$ cat src/rtl/stopwatch_pkg.sv
// Shared types, BCD limits and BCD helper functions for the stopwatch.
`timescale 1ns/1ps
package stopwatch_pkg;

  typedef enum logic [1:0] {
    IDLE = 2'd0,
    RUN  = 2'd1,
    STOP = 2'd2,
    LAP  = 2'd3
  } sw_state_t;

  localparam int CS_MAX  = 99;
  localparam int SEC_MAX = 59;

  // Convert 0..99 into two packed BCD digits, tens in [7:4].
  function automatic logic [7:0] to_bcd8(input int v);
    logic [7:0] r;
    r[7:4] = 4'((v / 10) % 10);
    r[3:0] = 4'(v % 10);
    return r;
  endfunction

  // Increment a two-digit BCD value, returning to 00 after 'last'.
  function automatic logic [7:0] bcd_inc8(input logic [7:0] v, input logic [7:0] last);
    logic [7:0] r;
    if (v == last) begin
      r = 8'h00;
    end else if (v[3:0] == 4'd9) begin
      r = {v[7:4] + 4'd1, 4'd0};
    end else begin
      r = {v[7:4], v[3:0] + 4'd1};
    end
    return r;
  endfunction

  localparam logic [7:0] CS_LAST  = to_bcd8(CS_MAX);
  localparam logic [7:0] SEC_LAST = to_bcd8(SEC_MAX);

endpackage

$ cat src/rtl/bcd_time_counter.sv
// Cascaded BCD centisecond/second/minute counter with wrap at WRAP_MIN minutes.
`timescale 1ns/1ps
module bcd_time_counter
  import stopwatch_pkg::*;
#(
  parameter int WRAP_MIN = 60
) (
  input  logic       clk,
  input  logic       n_rst,
  input  logic       en,
  input  logic       clear,
  output logic [7:0] min,
  output logic [7:0] sec,
  output logic [7:0] cs
);

  // Last legal minute value in BCD; reaching it at :59.99 wraps the whole time to zero.
  localparam logic [7:0] MIN_LAST = to_bcd8(WRAP_MIN - 1);

  logic [7:0] cs_reg,  cs_next;
  logic [7:0] sec_reg, sec_next;
  logic [7:0] min_reg, min_next;

  // Next-count logic: clear wins, otherwise ripple carries cs -> sec -> min.
  always_comb begin
    cs_next  = cs_reg;
    sec_next = sec_reg;
    min_next = min_reg;
    if (clear) begin
      cs_next  = 8'h00;
      sec_next = 8'h00;
      min_next = 8'h00;
    end else if (en) begin
      cs_next = bcd_inc8(cs_reg, CS_LAST);
      if (cs_reg == CS_LAST) begin
        sec_next = bcd_inc8(sec_reg, SEC_LAST);
        if (sec_reg == SEC_LAST) begin
          min_next = bcd_inc8(min_reg, MIN_LAST);
        end
      end
    end
  end

  // Counter registers.
  always_ff @(posedge clk or negedge n_rst) begin
    if (!n_rst) begin
      cs_reg  <= 8'h00;
      sec_reg <= 8'h00;
      min_reg <= 8'h00;
    end else begin
      cs_reg  <= cs_next;
      sec_reg <= sec_next;
      min_reg <= min_next;
    end
  end

  assign cs  = cs_reg;
  assign sec = sec_reg;
  assign min = min_reg;

endmodule

$ cat src/rtl/stopwatch_ctrl.sv
// Stopwatch control: run/stop/lap FSM, lap freeze register and display select.
`timescale 1ns/1ps
module stopwatch_ctrl
  import stopwatch_pkg::*;
#(
  parameter int WRAP_MIN = 60
) (
  input  logic       clk,
  input  logic       n_rst,
  input  logic       start_stop,
  input  logic       lap_reset,
  input  logic       tick,
  output logic [7:0] disp_min,
  output logic [7:0] disp_sec,
  output logic [7:0] disp_cs,
  output logic       running,
  output logic       lap_active
);

  sw_state_t  state_reg, state_next;
  logic       running_reg, lap_active_reg;

  logic       count_en, count_clear, lap_capture;
  logic [7:0] live_min, live_sec, live_cs;
  logic [7:0] lap_min_reg, lap_sec_reg, lap_cs_reg;

  // Next-state decode; start_stop takes priority when both buttons fire together.
  always_comb begin
    state_next = state_reg;
    case (state_reg)
      IDLE: if (start_stop) state_next = RUN;
      RUN: begin
        if (start_stop)     state_next = STOP;
        else if (lap_reset) state_next = LAP;
      end
      LAP: begin
        if (start_stop)     state_next = STOP;
        else if (lap_reset) state_next = RUN;
      end
      STOP: begin
        if (start_stop)     state_next = RUN;
        else if (lap_reset) state_next = IDLE;
      end
      default: state_next = IDLE;
    endcase
  end

  // Counter control from the registered state, so a transition on the same edge keeps its tick.
  always_comb begin
    count_en    = tick && ((state_reg == RUN) || (state_reg == LAP));
    count_clear = (state_reg == STOP) && lap_reset && !start_stop;
    lap_capture = (state_reg == RUN)  && lap_reset && !start_stop;
  end

  // FSM state and its registered status outputs.
  always_ff @(posedge clk or negedge n_rst) begin
    if (!n_rst) begin
      state_reg      <= IDLE;
      running_reg    <= 1'b0;
      lap_active_reg <= 1'b0;
    end else begin
      state_reg      <= state_next;
      running_reg    <= (state_next == RUN) || (state_next == LAP);
      lap_active_reg <= (state_next == LAP);
    end
  end

  // Lap register grabs the pre-increment live time on entry to LAP.
  always_ff @(posedge clk or negedge n_rst) begin
    if (!n_rst) begin
      lap_min_reg <= 8'h00;
      lap_sec_reg <= 8'h00;
      lap_cs_reg  <= 8'h00;
    end else if (lap_capture) begin
      lap_min_reg <= live_min;
      lap_sec_reg <= live_sec;
      lap_cs_reg  <= live_cs;
    end
  end

  bcd_time_counter #(
    .WRAP_MIN (WRAP_MIN)
  ) u_counter (
    .clk   (clk),
    .n_rst (n_rst),
    .en    (count_en),
    .clear (count_clear),
    .min   (live_min),
    .sec   (live_sec),
    .cs    (live_cs)
  );

  // Display shows the frozen lap time while in LAP, otherwise the live count.
  always_comb begin
    if (state_reg == LAP) begin
      disp_min = lap_min_reg;
      disp_sec = lap_sec_reg;
      disp_cs  = lap_cs_reg;
    end else begin
      disp_min = live_min;
      disp_sec = live_sec;
      disp_cs  = live_cs;
    end
  end

  assign running    = running_reg;
  assign lap_active = lap_active_reg;

endmodule

$ cat config.mk
export PLATFORM = ihp-sg13g2
export DESIGN_NAME = stopwatch_ctrl
export DESIGN_NICKNAME = d
export VERILOG_FILES = /design/src/rtl/stopwatch_pkg.sv /design/src/rtl/bcd_time_counter.sv /design/src/rtl/stopwatch_ctrl.sv
export SDC_FILE = /design/constraint.sdc
export NUM_CORES = 1
export LEC_CHECK = 0
export BUFFER_PORTS_ARGS = -buffer_cell sg13g2_buf_2
export CORE_MARGIN = 25
export CORE_UTILIZATION = 50
export DETAILED_ROUTE_END_ITERATION = 8
export PLACE_DENSITY = 0.82
export SETUP_SLACK_MARGIN = 0.5
export SLEW_MARGIN = 0
export SYNTH_ARGS = -nofsm -noshare
export SYNTH_HDL_FRONTEND = slang
export SYNTH_SLANG_ARGS = --single-unit
$ cat constraint.sdc
create_clock -name clk -period 1.41 [get_ports clk]
set_input_delay 0.141 -clock clk [delete_from_list [all_inputs] [get_ports clk]]
set_output_delay 0.141 -clock clk [all_outputs]
set_load 0.05 [all_outputs]
==> impl_metrics.json <==
{
  "htree_levels": 3,
  "worstSetupStartpointType": "flop",
  "stdcell_count": 353,
  "path_clk_slew_ns": 0.05,
  "insertion_delay_ns": 0.23,
  "rr_endpoint": "u_counter.min[2]$_DFFE_PN0P_",
  "cp_cell_sequence": "nand3b_1 > nor4_2 > buf_8 > buf_8 > nand4_1 > xor2_1 > nor2_1",
  "synth_xor_area_share_pct": 2.79,
  "grt_setup_unrepaired": "true",
  "reg2reg_from": "u_counter.cs[0]$_DFFE_PN0P_",
  "worstMarginPinSlew_ns": 0.243,
  "path_class": "flop to flop",
  "antenna_left": 0,
  "clockPowerShare_pct": 12.0,
  "mostFrequentLayoutCell": "buf_1",
  "hold_path_class": "input port to flop",
  "grt.overflow.total": 0,
  "ctsLongestPathBuffers": 2,
  "dr_wl_metal4_um": 732,
  "syn-num-nets": 251,
  "setup-violations-final": 0,
  "cts_buffers": 9,
  "power.density_mw_per_mm2": 801,
  "crit_start": "u_counter.cs[0]$_DFFE_PN0P_",
  "syn_area_per_cell_um2": 19.0,
  "die_h_um": 147,
  "drt_iter0_drc": 170,
  "post_drt_wl_per_cell_um": 27.5,
  "post_dp_cell_area_mm2": 0.00519,
  "wl_metal2_um": 5540,
  "num_tap_cells": 0,
  "synth-simple-area-share_pct": 17.6,
  "ys_seq_area_share_pct": 53.3,
  "crit_end": "u_counter.min[2]$_DFFE_PN0P_",
  "cts_tree": "done",
  "dp_hpwl_um": 6060,
  "drc_errors": 0,
  "vdd_ir_drop_max_mv": 7.40,
  "clock-root-buffer": "buf_4",
  "hold_viol_final": 0,
  "postCtsHoldBufs": 0,
  "p_int_mw": 3.61,
  "p_seq_share_pct": 49.7,
  "synth_warnings": 1,
  "swShare_pct": 28.0,
  "first_pass_iters": 4,
  "synth_compound_area_share_pct": 7.32,
  "reg2regPathDepth": 7,
  "critPathSlowestCell": "nor4_2",
  "status": "finished, final reports clean",
  "period_minus_slack_ns": 1.26,
  "final_cell_area_mm2": 0.00625,
  "grt_pass1_vias": 2239,
  "period_share_pct": 89.5,
  "ys_types": 25,
  "critical_path_depth": 7,
  "layout-drive-gt1-share_pct": 29.7,
  "cp-end-kind": "flop",
  "nFillCells": 356,
  "grt_max_degree": 9,
  "cpMostUsedCell": "buf_8",
  "die_area_mm2": 0.0215,
  "rows": 25,
  "synth.area.mux_share_pct": 15.9,
  "chipWidth_um": 147,
  "grt_pass1_wl_um": 14700,
  "io_buffers": 30,
  "grt_use_total_pct": 5.97,
  "max-cap-violations": 0,
  "finalSetupTns_ns": 0,
  "gp_congestion": 0.481,
  "synth_comb_area_leader": "simple AND/OR/NAND/NOR gates",
  "num_vias": 2279,
  "io-pin-count": 31,
  "synth.ff_latch_count": 51,
  "drv_fanout": 0,
  "critPathMaxFanout": 8,
  "netSwitchingPower_mw": 1.40,
  "layout_common_cells": "buf_1 (49), dfrbpq_1 (44), buf_8 (33)",
  "routed_via_density": 6.46,
  "cts_sinks": 51,
  "p_leak_nw": 242,
  "placed_cells": 302,
  "area_growth_pct": 33.5,
  "start_util_pct": 51.6,
  "cp.arrival_ns": 1.37,
  "combPwrFrac_pct": 38.4,
  "crit_family": "simple AND/OR/NAND/NOR gates",
  "core_mm2": 0.00907,
  "layout.nets": 353,
  "slowest_delay_ns": 0.23,
  "routed_wl_um": 9710,
  "drv_slew": 0,
  "max_clock_freq_ghz": 0.793,
  "path_buf_inv": 2,
  "diodes": 0,
  "netlist_instances": 246,
  "fin_skew_ns": 0.00710,
  "antenna_found_initial": 0,
  "max_slew_margin_pct": 90.3,
  "synth_area_mm2": 0.00468,
  "wl_metal3_um": 3440,
  "required_ns": 1.51,
  "regToRegSetupSlack_ns": 0.15
}
[routing by layer]
layer | GRT usage, % | part of all wire, %
Metal4 | 0.0639 | 7.5
Metal5 | 0 | 0
Metal3 | 7.85 | 35
Metal2 | 17.1 | 57
[power groups by stage]
stage               clock network, mW  registers, mW  logic, mW
CTS                             0.599           2.48       1.77
detailed placement                  0           2.50       1.35
global placement                    0           2.49       1.32
global route                    0.671           2.51       2.05
floorplan                           0           2.54      0.978
finish                          0.600           2.49       1.92
[cells by family after synthesis]
logic type / count (synthesis)
compound gates: 37
xor+xnor: 9
buf+inv: 20
flops: 51
mux: 41
simple gates: 88
[Yosys cell counts]
cell / n / area [um2]
nor4_1: 1 / 10.9
nand2_1: 20 / 145
nand4_1: 7 / 76.2
nand3b_1: 6 / 76.2
a21oi_1: 13 / 118
inv_1: 9 / 49.0
nand3_1: 5 / 45.4
or3_1: 6 / 76.2
nor3_1: 6 / 54.4
a21o_1: 2 / 25.4
nor2b_1: 11 / 99.8
xor2_1: 6 / 87.1
mux2_1: 41 / 744
and4_1: 1 / 14.5
buf_1: 10 / 72.6
xnor2_1: 3 / 43.5
nor3_2: 1 / 16.3
o21ai_1: 22 / 200
nand2b_1: 8 / 72.6
dfrbpq_1: 51 / 2500
or2_1: 1 / 9.07
nor2_1: 12 / 87.1
buf_8: 1 / 23.6
and2_1: 2 / 18.1
nor4_2: 1 / 21.8
[metrics by stage]
| stage | power [mW] | hold WS, ns | util, % | setup slack [ns] |
|---|---|---|---|---|
| after floorplan | 3.51 | 0.227 | - | 0.106 |
| after global placement | 3.81 | 0.272 | 57.2 | 0.127 |
| after detailed placement | 3.85 | 0.282 | 57.2 | 0.0623 |
| final | 5.01 | 0.0899 | 68.9 | 0.149 |
| after global routing | 5.22 | 0.0627 | 68.9 | 0.0797 |
| after CTS | 4.85 | 0.0571 | 66.5 | 0.236 |
[how the worst min path moves through the flow]
stage,from,endpoint,slack [ns],cells after the start
floorplan,start_stop,running$_DFF_PN0_,0.23,1
global placement,lap_min_reg[4]$_DFFE_PN0P_,lap_min_reg[4]$_DFFE_PN0P_,0.27,2
detailed placement,lap_min_reg[0]$_DFFE_PN0P_,lap_min_reg[0]$_DFFE_PN0P_,0.28,2
CTS,lap_reset,state_reg[1]$_DFF_PN0_,0.06,2
global route,lap_reset,state_reg[1]$_DFF_PN0_,0.06,2
finish,lap_reset,state_reg[1]$_DFF_PN0_,0.09,2
[cell type report]
type | count | area, um2 | share of cell area (%)
sequential | 51 | 2510 | 40.2
multi-input combinational | 175 | 2130 | 34.0
timing repair buffer | 102 | 1390 | 22.3
clock buffer | 11 | 145 | 2.32
inverter | 9 | 49.0 | 0.783
clock inverter | 5 | 27.2 | 0.435
[timing repair]
item	in CTS	in global routing
pin swaps	15	14
resized for setup	76	20
setup buffers	20	15
endpoints found under the setup margin	68	73
Power figures use the tool's default switching activity.
